<file path="config.mk">
export PLATFORM = ihp-sg13g2
export DESIGN_NAME = mux_scan_reg
export DESIGN_NICKNAME = d
export VERILOG_FILES = /design/src/rtl/mux_scan_reg.sv
export SDC_FILE = /design/constraint.sdc
export NUM_CORES = 1
export LEC_CHECK = 0
export ABC_CLOCK_PERIOD_IN_PS = 1100
export BUFFER_PORTS_ARGS = -buffer_cell sg13g2_buf_2
export CAP_MARGIN = 25
export CELL_PAD_IN_SITES_DETAIL_PLACEMENT = 0
export CELL_PAD_IN_SITES_GLOBAL_PLACEMENT = 1
export CORE_UTILIZATION = 30
export DETAILED_ROUTE_END_ITERATION = 16
export PLACE_DENSITY = 0.62
export SYNTH_ARGS = -nofsm -noshare
export SYNTH_HDL_FRONTEND = slang
export SYNTH_SLANG_ARGS = --single-unit
export TNS_END_PERCENT = 1
</file>
<file path="constraint.sdc">
create_clock -name clk_i -period 1.1 [get_ports clk_i]
set_input_delay 0.055 -clock clk_i [delete_from_list [all_inputs] [get_ports clk_i]]
set_output_delay 0.055 -clock clk_i [all_outputs]
set_load 0.05 [all_outputs]
</file>
<file path="src/rtl/mux_scan_reg.sv">
// Registered N-channel W-bit multiplexer with manual select and auto-scan.
// An internal dwell counter steps through the channels while scanning.
module mux_scan_reg #(
  parameter int WIDTH    = 4,
  parameter int CHANNELS = 4,
  parameter int DWELL    = 2,
  localparam int SW      = $clog2(CHANNELS)
) (
  input  logic                      clk_i,
  input  logic                      rst_i,
  input  logic [CHANNELS*WIDTH-1:0] din_i,
  input  logic [SW-1:0]             sel_i,
  input  logic                      mode_i,
  input  logic                      en_i,
  output logic [WIDTH-1:0]          x_o,
  output logic [SW-1:0]             ch_o,
  output logic                      valid_o,
  output logic                      wrap_o,
  output logic                      err_o
);

  localparam int CW = (DWELL > 1) ? $clog2(DWELL) : 1;
  localparam logic [SW-1:0] LAST_CH  = SW'(CHANNELS - 1);
  localparam logic [CW-1:0] LAST_CNT = CW'(DWELL - 1);

  typedef enum logic [1:0] {
    IDLE   = 2'd0,
    MANUAL = 2'd1,
    SCAN   = 2'd2
  } state_t;

  state_t            state_q;
  logic [WIDTH-1:0]  x_q;
  logic [SW-1:0]     ch_q;
  logic [CW-1:0]     cnt_q;
  logic              valid_q;
  logic              wrap_q;
  logic              err_q;

  logic              selOk_d;
  logic [SW-1:0]     chAdv_d;
  logic [WIDTH-1:0]  selData_d;
  logic [WIDTH-1:0]  holdData_d;
  logic [WIDTH-1:0]  advData_d;

  // Wrap is an explicit compare so non-power-of-two channel counts work.
  assign selOk_d    = (32'(sel_i) < 32'(CHANNELS));
  assign chAdv_d    = (ch_q == LAST_CH) ? '0 : ch_q + SW'(1);
  assign selData_d  = din_i[int'(sel_i) * WIDTH +: WIDTH];
  assign holdData_d = din_i[int'(ch_q) * WIDTH +: WIDTH];
  assign advData_d  = din_i[int'(chAdv_d) * WIDTH +: WIDTH];

  always_ff @(posedge clk_i) begin
    if (rst_i) begin
      state_q <= IDLE;
      x_q     <= '0;
      ch_q    <= '0;
      cnt_q   <= '0;
      valid_q <= 1'b0;
      wrap_q  <= 1'b0;
      err_q   <= 1'b0;
    end else begin
      wrap_q <= 1'b0;
      err_q  <= 1'b0;
      if (!en_i) begin
        state_q <= IDLE;
        valid_q <= 1'b0;
        cnt_q   <= '0;
      end else if (!mode_i) begin
        state_q <= MANUAL;
        valid_q <= 1'b1;
        cnt_q   <= '0;
        if (selOk_d) begin
          ch_q <= sel_i;
          x_q  <= selData_d;
        end else begin
          x_q   <= holdData_d;
          err_q <= 1'b1;
        end
      end else begin
        state_q <= SCAN;
        valid_q <= 1'b1;
        // The entry edge only restarts the dwell count; the channel is kept.
        if (state_q != SCAN) begin
          cnt_q <= '0;
          x_q   <= holdData_d;
        end else if (cnt_q == LAST_CNT) begin
          cnt_q  <= '0;
          ch_q   <= chAdv_d;
          x_q    <= advData_d;
          wrap_q <= (ch_q == LAST_CH);
        end else begin
          cnt_q <= cnt_q + CW'(1);
          x_q   <= holdData_d;
        end
      end
    end
  end

  assign x_o     = x_q;
  assign ch_o    = ch_q;
  assign valid_o = valid_q;
  assign wrap_o  = wrap_q;
  assign err_o   = err_q;

endmodule

</file>
### After elaboration in Yosys (flattened, before gate mapping)

Cells that the tools add are included.

* flip-flop bits (word level): 11
* input bits: 22
* output and inout bits: 9
* logic and storage cells: 31

* add/sub/neg operators: 2
* equality and inequality tests: 4
* shift-type cells: 3
* mux-type cells: 9
* bitwise gates (word level): 3
* reduce and logical (&&, ||, !) cells: 4

Operators by type and width (count)
* $shiftx 16x5->4: 3
* $mux 4: 3
* $mux 2: 5
* $reduce_or 5->1: 2
* $ne 2x2->1 const B: 2
* $not 1->1: 3
* $reduce_and 3->1: 1
* $add 2x1->2 const B: 1
* $eq 2x2->1 const B: 1
* $ne 2x1->1 const B: 1
* $reduce_or 2->1: 1
* $add 1x1->1 const B: 1
* $mux 1: 1

### Logic depth before layout (Yosys ltp)

Gate-level depths: netlist of run 1.

* depth after elaboration: 6
* gate-level depth with buffers: 7
* depth with buffers taken out: 5

### Worst setup path after synthesis of run 1

OpenSTA, ideal clock, no wires.

* path kind: register to register
* start point: register ch_q[0], in the netlist ch_o[0]
* end point: register x_q[1], in the netlist x_o[1]
* setup time: 0.125 ns
* arrival time: 0.957 ns
* data required time: 0.975 ns
* slack: 0.017 ns
* stages on the path, launching flop included: 7
* path buffers: 2
* period minus slack after synthesis: 1.083 ns
* cells stage by stage: dfrbpq_1 buf_8 buf_16 mux4_1 mux2_1 nor2_2 nor3_2

* cells in the longest elaborated chain, start to end: 6
* elaborated cells between the ends (all ways): 8
* those cells by class: 1 x add/sub; 1 x eq/ne; 2 x shift; 4 x mux

RTL lines
* from (decl): RTL line 34 `logic [SW-1:0] ch_q;`
* from (signal assigned): RTL line 74 `ch_q <= sel_i;`
* from (signal assigned): RTL line 89 `ch_q <= chAdv_d;`
* $add 2x1->2 / $eq 2x2->1 (equally long branches): RTL line 48 `assign chAdv_d = (ch_q == LAST_CH) ? '0 : ch_q + SW'(1);`
* $mux 2: RTL line 48
* $shiftx 16x5->4: RTL line 51 `assign advData_d = din_i[int'(chAdv_d) * WIDTH +: WIDTH];`
* $mux 4: RTL line 87 `end else if (cnt_q == LAST_CNT) begin`
* $mux 4 *: RTL line 84 `if (state_q != SCAN) begin`
* $mux 4 *: RTL line 69 `end else if (!mode_i) begin`
* to (signal assigned): RTL line 75 `x_q <= selData_d;`
* to (signal assigned): RTL line 86 `x_q <= holdData_d;`
* to (signal assigned): RTL line 90 `x_q <= advData_d;`
* to (decl): RTL line 33 `logic [WIDTH-1:0] x_q;`

Mark *: on every way between the ends. The rest lies on a longest branch, timed or not.
A chain may end at the register's enable or synchronous reset.

### Final worst setup path of run 1

* start point: register ch_q[0], in the netlist ch_o[0]
* end point: register x_q[0], in the netlist x_o[0]

The elaborated chain is that of the path after synthesis.

==> metrics.csv, run 1 <==
metric;value;unit
status;finished, final reports clean;
initial_core_util;0.312;
io_buffers;29;
vias;729;
hpwl;2670;um
metal3_usage;0.0588;
crit_path_cell_trace;buf_1 > mux4_1 > mux2_1 > nor2_1 > nor3_1;
diodes;0;
synth_seq_cells;11;
cp.arrival;1.05;ns
finalClockSkew;0.00515;ns
synth_area;1660;sq um
area_growth;18.5;%
rrSetupSlack;0.1;ns
clk_pin_slew;0.04;ns
drt_iter0_markers;34;
wl;3220;um
drv_cap;0;
numCtsBuffers;3;
synth_top_area_share;0.325;
fin_crit;1.00;ns
worstMarginPinSlew;0.255;ns
grt.overflow.total;0;
cp-start-kind;register;
ys.flop_type;dfrbpq_1;
clockBufferDepth;2;
cts-resized-gates;0;
rsz0062_at_grt;no;
yosysMostFrequentCell;dfrbpq_1;
crit_family;flip-flops;
first_global_vias;812;
clk_latency;0.17;ns
tns;0;ns
powerDensity;488;nW/um^2
metal4_usage;0;
fin_crit_sh;0.911;
chipHeight;109;um
finalNetCount;154;
path_class;register to register;
p_seq_frac;0.597;
die-width;109;um
antenna_found_initial;0;
grt_usage;0.0380;
synthTopCellsByCount;dfrbpq_1 (11), mux4_1 (10), o21ai_1 (9);
cp_slowest_stage_delay;0.34;ns
cts_tree;done;
die_area;12000;sq um
p_sw_frac;0.204;
synth_area_leaders;dfrbpq_1 (32%), mux4_1 (23%), o21ai_1 (4.9%);
max_freq;998;MHz
root_buffer;buf_4;
postRouteAntennaNets;0;
r2r_cells;5;
gp_congestion;0.523;
drc;0;
critPathBufInv;1;
ys_warn_count;1;
crit_fanout;8;
drive_gt1_frac;0.313;
io_pins;31;
yosysSeqAreaShare;0.325;
nWellTaps;0;
postCtsSetupBuffers;0;
wl_per_cell;24.6;um
clkSinkCount;11;
peakVddDrop;0.00150;V
yosysTopAreaCell;dfrbpq_1;
rows;19;
hp-class;input port to register;
use_metal2;0.0985;
synth_cell_types;30;
drv_fanout;0;
crit_slowest_cell;dfrbpq_1;
critPathRequiredTime;1.15;ns
wl_metal4;11;um
htree_levels;1;
slew_headroom;0.898;
syn_inst;86;
syn_avg_cell_area;19.3;sq um
clockPowerShare;0.197;
hold_slack;0.0298;ns
path_depth;5;
drv_slew;0;
cts_hold_buffers;0;
grt_start_max_net_pins;9;
design.core.area;5310;sq um
hold_viol_final;0;
dr.pass1.iters;4;
drt-metal2-wl;1790;um
post_drt_via_cell_ratio;5.56;
dr_wl_metal3;1410;um
end_kind;register;
combPwrFrac;0.206;
p_int;0.762;mW
busiest_layer;Metal2;
hold_depth;2;
power_switching;0.195;mW
grt_pass1_wl;5030;um
leakagePower;216;nW
setup_viol;0;
## routing by layer
metal,up-vias,part of all wire
Metal1,415,-
Metal2,308,0.56
Metal3,6,0.44
Metal4,0,0.0034
Metal5,-,0
## metrics by stage
step | power (mW) | setup slack, ns | util | instance area (sq um) | instances
floorplan | 0.726 | 0.0173 | - | 1730 | 96
CTS | 0.966 | 0.0599 | 0.369 | 1960 | 130
detailed placement | 0.778 | 0.0735 | 0.360 | 1910 | 126
finish | 0.958 | 0.0981 | 0.370 | 1970 | 131
global route | 0.993 | 0.0306 | 0.370 | 1970 | 131
global placement | 0.777 | 0.0931 | 0.360 | 1910 | 126
## final cells by class
| cell class | count | area [sq um] |
|---|---|---|
| Tie cell | 12 | 87.1 |
| Timing Repair Buffer | 40 | 348 |
| Multi-Input combinational cell | 60 | 918 |
| Sequential cell | 11 | 539 |
| Inverter | 4 | 23.6 |
| Fill cell | 355 | 3340 |
| Clock inverter | 1 | 5.44 |
| Clock buffer | 3 | 43.5 |
## cells by family (layout without fill, tap and decap cells)
logic type	Yosys count	in the layout	synth area share
AO/OA/AOI/OAI	15	15	0.0864
AND/OR/NAND/NOR	31	31	0.194
multiplexers	14	14	0.274
buffers and inverters	13	48	0.113
other	2	12	0.00875
flip-flops	11	11	0.325
## path summary, 6_finish.rpt
check / startpoint / endpoint
hold reg to reg: cnt_q$_SDFF_PP0_ / cnt_q$_SDFF_PP0_
hold / removal: rst_i / cnt_q$_SDFF_PP0_
setup / recovery: ch_o[0]$_SDFFE_PP0P_ / x_o[0]$_SDFFE_PP0P_
setup reg to reg: ch_o[0]$_SDFFE_PP0P_ / x_o[0]$_SDFFE_PP0P_
## state kept, by name (all words and copies together) (netlist names)
signal and cells:
x_o 4, ch_o 2, state_q 2, cnt_q 1
valid_o 1, wrap_o 1
## power groups by stage
stage               Sequential [mW]  Combinational, mW  Clock, mW
floorplan                     0.603              0.123          0
global placement              0.579              0.199          0
detailed placement            0.579              0.199          0
CTS                           0.572              0.200      0.194
global route                  0.573              0.214      0.205
finish                        0.572              0.198      0.189
## placed cells by master, fill, tap and decap left out, drive strengths merged
cell	n
a21oi	3
nor2	8
nand2b	5
nor2b	3
nor4	3
nor3	6
nand3	1
tiehi	11
nand2	1
inv	5
nand4	1
dfrbpq	11
mux4	10
a22oi	2
o21ai	9
and4	1
nand3b	1
mux2	4
tielo	1
a21o	1
buf	43
and2	1
No activity file was read; power rests on OpenSTA's default activity.
==> run 2, diff against run 1 <==
--- a/config.mk
+++ b/config.mk
@@ -11,6 +11,7 @@
 export CELL_PAD_IN_SITES_DETAIL_PLACEMENT = 0
 export CELL_PAD_IN_SITES_GLOBAL_PLACEMENT = 1
 export CORE_UTILIZATION = 30
+export CTS_BUF_LIST = sg13g2_buf_8
 export DETAILED_ROUTE_END_ITERATION = 16
 export PLACE_DENSITY = 0.62
 export SYNTH_ARGS = -nofsm -noshare
==> metrics.csv, run 2 (synthesis results as in run 1) <==
metric;value;unit;change
clockPowerShare;0.281;;+0.084
setup_viol;0;;unchanged
die-width;109;um;unchanged
slew_headroom;0.898;;about the same
crit_fanout;8;;unchanged
htree_levels;1;;unchanged
crit_slowest_cell;dfrbpq_1;;
finalClockSkew;0.00238;ns;-0.00277 ns
io_pins;31;;unchanged
diodes;0;;unchanged
nWellTaps;0;;unchanged
grt.overflow.total;0;;unchanged
rr_startpoint;ch_o[0]$_SDFFE_PP0P_;;
design.core.area;5310;sq um;unchanged
p_seq_frac;0.534;;-0.063
rows;19;;unchanged
cts_hold_buffers;0;;unchanged
drv_cap;0;;unchanged
first_global_vias;812;;unchanged
cp.arrival;1.00;ns;-0.05 ns
drv_fanout;0;;unchanged
die_area;12000;sq um;unchanged
final_common_cell;buf_2;;
io_buffers;29;;unchanged
cp-start-kind;register;;
end_kind;register;;
r2r_cells;5;;unchanged
initial_core_util;0.312;;unchanged
peakVddDrop;0.00151;V;+0.37%
hold_depth;2;;unchanged
grt_start_max_net_pins;9;;unchanged
drc;0;;unchanged
hold_viol_final;0;;unchanged
wl_per_cell;24.6;um;unchanged
hold_slack;0.0747;ns;+0.0449 ns
area_growth;20.1;%;
n_fill_cell;350;;-1.4%
antenna_found_initial;0;;unchanged
fin_crit;0.999;ns;-0.00250 ns
rsz0062_at_grt;no;;
clk_pin_slew;0.03;ns;about the same
clkSinkCount;11;;unchanged
p_sw_frac;0.194;;-0.00996
grt_usage;0.0382;;+0.000258
postRouteAntennaNets;0;;unchanged
gp_congestion;0.523;;unchanged
chipHeight;109;um;unchanged
hp-start;rst_i;;
combPwrFrac;0.184;;-0.022
finalNetCount;154;;unchanged
powerDensity;539;nW/um^2;+11%
numCtsBuffers;3;;unchanged
timing.rr.end;x_o[0]$_SDFFE_PP0P_;;
hp-class;input port to register;;
vias;735;;+0.82%
status;finished, final reports clean;;
fin_crit_sh;0.909;;-0.00227
max_freq;1000;MHz;+0.25%
crit_path_cell_trace;buf_1 > mux4_1 > mux2_1 > nor2_1 > nor3_1;;
root_buffer;buf_8;;
worstMarginPinSlew;0.255;ns;+0.0000539 ns
drv_slew;0;;unchanged
whs_endpoint;cnt_q$_SDFF_PP0_;;
drt_iter0_markers;34;;unchanged
cts_tree;done;;
critPathRequiredTime;1.10;ns;-0.05 ns
dr.pass1.iters;4;;unchanged
hpwl;2670;um;unchanged
p_int;0.865;mW;+13%
rrSetupSlack;0.10;ns;about the same
clockBufferDepth;2;;unchanged
leakagePower;216;nW;about the same
path_class;register to register;;
grt_pass1_wl;5030;um;unchanged
cp_slowest_stage_delay;0.33;ns;about the same
largest_register_ffs;4;;unchanged
wl;3220;um;unchanged
power_switching;0.208;mW;+6.6%
drive_gt1_frac;0.313;;unchanged
layout_common_cells;buf_2 (32), dfrbpq_1 (11), tiehi (11);;
tns;0;ns;unchanged
post_drt_via_cell_ratio;5.61;;+0.82%
clk_latency;0.13;ns;-0.04 ns
[run 2: through the flow]
step / total power, mW / setup WS [ns] / area [sq um] / std cells / utilization
5_1_grt: 1.11 / 0.0353 / 1990 / 131 / 0.375
3_5_place_dp: 0.778 / 0.0735 / 1910 / 126 / 0.360
3_3_place_gp: 0.777 / 0.0931 / 1910 / 126 / 0.360
2_1_floorplan: 0.726 / 0.0173 / 1730 / 96 / -
6_report: 1.07 / 0.101 / 1990 / 131 / 0.375
4_1_cts: 1.08 / 0.0611 / 1980 / 130 / 0.374
[run 2: layout make-up]
class | count | area, sq um | share of cell area
multi-input cells | 60 | 918 | 0.461
clock buffers | 3 | 70.8 | 0.0355
clock inverters | 1 | 5.44 | 0.00273
flip-flops and latches | 11 | 539 | 0.270
tie cells | 12 | 87.1 | 0.0437
inverters | 4 | 23.6 | 0.0118
repair buffers | 40 | 348 | 0.175
[run 2: worst max path at each step]
stage	endpoint	startpoint	slack [ns]
final	x_o[0]$_SDFFE_PP0P_	ch_o[0]$_SDFFE_PP0P_	0.10
after global routing	x_o[0]$_SDFFE_PP0P_	ch_o[0]$_SDFFE_PP0P_	0.04
after CTS	ch_o[0]$_SDFFE_PP0P_	state_q[0]$_SDFF_PP0_	0.06
after detailed placement	ch_o[0]$_SDFFE_PP0P_	state_q[0]$_SDFF_PP0_	0.07
after global placement	x_o[0]$_SDFFE_PP0P_	ch_o[0]$_SDFFE_PP0P_	0.09
after floorplan	x_o[1]$_SDFFE_PP0P_	ch_o[0]$_SDFFE_PP0P_	0.02
[run 2: repair_timing]
item,CTS,global route
gates resized for setup,0,0
setup endpoints to repair,0,2
setup buffers,0,1
[run 2: layer usage]
layer	wire length (um)	track usage
Metal3	1420	0.0597
Metal2	1790	0.0985
Metal4	8	0
Metal5	0	0
[run 2: power groups by stage]
stage | clock network [mW] | logic (mW) | registers (mW)
6_report | 0.302 | 0.198 | 0.574
5_1_grt | 0.321 | 0.214 | 0.575
4_1_cts | 0.308 | 0.200 | 0.574
3_5_place_dp | 0 | 0.199 | 0.579
3_3_place_gp | 0 | 0.199 | 0.579
2_1_floorplan | 0 | 0.123 | 0.603
[run 2: critical path, delay by kind of cell, from the launching register on]
family	cells	cell delay [ns]
flops	1	0.33
mux	2	0.28
buf+inv	1	0.17
simple gates	2	0.10
==> run 3, diff against run 2 <==
--- a/config.mk
+++ b/config.mk
@@ -5,7 +5,7 @@
 export SDC_FILE = /design/constraint.sdc
 export NUM_CORES = 1
 export LEC_CHECK = 0
-export ABC_CLOCK_PERIOD_IN_PS = 1100
+export ABC_CLOCK_PERIOD_IN_PS = 800
 export BUFFER_PORTS_ARGS = -buffer_cell sg13g2_buf_2
 export CAP_MARGIN = 25
 export CELL_PAD_IN_SITES_DETAIL_PLACEMENT = 0
@@ -13,7 +13,7 @@
 export CORE_UTILIZATION = 30
 export CTS_BUF_LIST = sg13g2_buf_8
 export DETAILED_ROUTE_END_ITERATION = 16
-export PLACE_DENSITY = 0.62
+export PLACE_DENSITY = 0.65
 export SYNTH_ARGS = -nofsm -noshare
 export SYNTH_HDL_FRONTEND = slang
 export SYNTH_SLANG_ARGS = --single-unit
==> constraint.sdc (replaced) <==
create_clock -name clk_i -period 0.8 [get_ports clk_i]
set_input_delay 0.04 -clock clk_i [delete_from_list [all_inputs] [get_ports clk_i]]
set_output_delay 0.04 -clock clk_i [all_outputs]
set_load 0.05 [all_outputs]
==> metrics.csv, run 3 (synthesis results as in run 1) <==
metric;value;unit;change
metal4_usage;0;;unchanged
fin_crit;0.917;ns;-0.0822 ns
drv_cap;0;;unchanged
area_growth;26.5;%;
chipHeight;109;um;unchanged
grt.overflow.total;0;;unchanged
grt_usage;0.0413;;+0.00301
initial_core_util;0.312;;unchanged
p_total;1.50;mW;+40%
critPathRequiredTime;0.80;ns;-0.30 ns
slew_headroom;0.927;;+0.0288
rsz0062_at_grt;yes;;
nWellTaps;0;;unchanged
tns;-0.442;ns;-0.442 ns
metal3_usage;0.0657;;+0.00594
clockBufferDepth;2;;unchanged
largest_register_ffs;4;;unchanged
dr.pass1.iters;4;;unchanged
antenna_found_initial;0;;unchanged
cp.arrival;0.92;ns;-0.08 ns
dp_cells;132;;+4.8%
max_freq;1090;MHz;+9.0%
post_drt_via_cell_ratio;5.53;;-1.5%
htree_levels;1;;unchanged
wl;3410;um;+6.0%
drive_gt1_frac;0.341;;+0.0276
end_kind;register;;
violations;negative setup slack;;
die-width;109;um;unchanged
worstMarginPinSlew;0.183;ns;-0.0722 ns
crit_fanout;6;;-2
die_area;12000;sq um;unchanged
drt_iter0_markers;44;;+29%
status;finished with violations;;
first_global_vias;843;;+3.8%
gp_congestion;0.516;;-1.3%
leakagePower;210;nW;-2.7%
postRouteAntennaNets;0;;unchanged
finalNetCount;161;;+4.5%
wl_per_cell;24.7;um;+0.59%
diodes;0;;unchanged
stdcell_count;138;;+5.3%
grt_pass1_wl;5450;um;+8.5%
fin_crit_sh;1.15;;+0.238
grt_start_max_net_pins;9;;unchanged
layout_common_cells;buf_2 (33), tiehi (11), buf_1 (11);;
clkSinkCount;11;;unchanged
design.core.area;5310;sq um;unchanged
clk_pin_slew;0.03;ns;about the same
hpwl;2830;um;+5.7%
root_buffer;buf_8;;
hp-class;input port to register;;
peakVddDrop;0.00346;V;+130%
use_metal2;0.105;;+0.00605
cp-start-kind;register;;
setup_viol;7;;+7
clk_latency;0.13;ns;about the same
setup_slack;-0.117;ns;-0.218 ns
final_common_cell;buf_2;;
io_buffers;29;;unchanged
fin_area;2100;sq um;+5.3%
path_class;register to register;;
drc;0;;unchanged
numCtsBuffers;3;;unchanged
io_pins;31;;unchanged
vias;763;;+3.8%
powerDensity;716;nW/um^2;+33%
post_dp_cell_area;2000;sq um;+5.0%
cts_tree;done;;
rows;19;;unchanged
drv_slew;0;;unchanged
drv_fanout;0;;unchanged
n_fill_cell;350;;unchanged
hold_slack;0.0534;ns;-0.0213 ns
hold_viol_final;0;;unchanged
busiest_layer;Metal2;;
finalClockSkew;0.00249;ns;+0.000109 ns
## run 3: layout make-up
class,instances,area [sq um],share of cell area
Timing Repair Buffer,47,450,0.215
Sequential cell,11,543,0.259
Inverter,4,23.6,0.0112
Clock buffer,3,70.8,0.0337
Tie cell,12,87.1,0.0415
Multi-Input combinational cell,60,918,0.438
Clock inverter,1,5.44,0.00260
## run 3: through the flow
stage	setup WS, ns	utilization
floorplan	-0.185	-
global placement	-0.0594	0.378
detailed placement	-0.0738	0.378
CTS	-0.121	0.395
global route	-0.223	0.395
finish	-0.117	0.395
## run 3: path summary, 6_finish.rpt
| path | from | to | slack [ns] | cells after the start |
|---|---|---|---|---|
| setup / recovery | state_q[0]$_SDFF_PP0_ | x_o[2]$_SDFFE_PP0P_ | -0.12 | 6 |
| hold / removal | rst_i | cnt_q$_SDFF_PP0_ | 0.05 | 2 |
| setup reg to reg | state_q[0]$_SDFF_PP0_ | x_o[2]$_SDFFE_PP0P_ | -0.12 | 6 |
| hold reg to reg | cnt_q$_SDFF_PP0_ | cnt_q$_SDFF_PP0_ | 0.32 | 2 |
## run 3: power breakdown
group | total [mW] | internal (mW) | switching (mW)
Sequential | 0.787 | 0.778 | 0.00922
Combinational | 0.291 | 0.145 | 0.146
Clock | 0.424 | 0.280 | 0.144
## run 3: critical path: stages, from the launching register on
cell and delay, ns:
dfrbpq_1 0.17, nand3b_1 0.12, buf_2 0.12, and2_1 0.07, o21ai_1 0.10, nand4_1 0.14
o21ai_1 0.06
## run 3: routing by layer
metal	wire, um	share of wire
Metal5	0	0
Metal4	33	0.0097
Metal3	1460	0.43
Metal2	1920	0.56
## run 3: repair_timing
item / 4_1_cts / 5_1_grt
setup buffers: 2 / 0
resized for setup: 0 / 1
hold buffers: 0 / 0
pin swaps: 1 / 1
endpoints found under the setup margin: 7 / 8
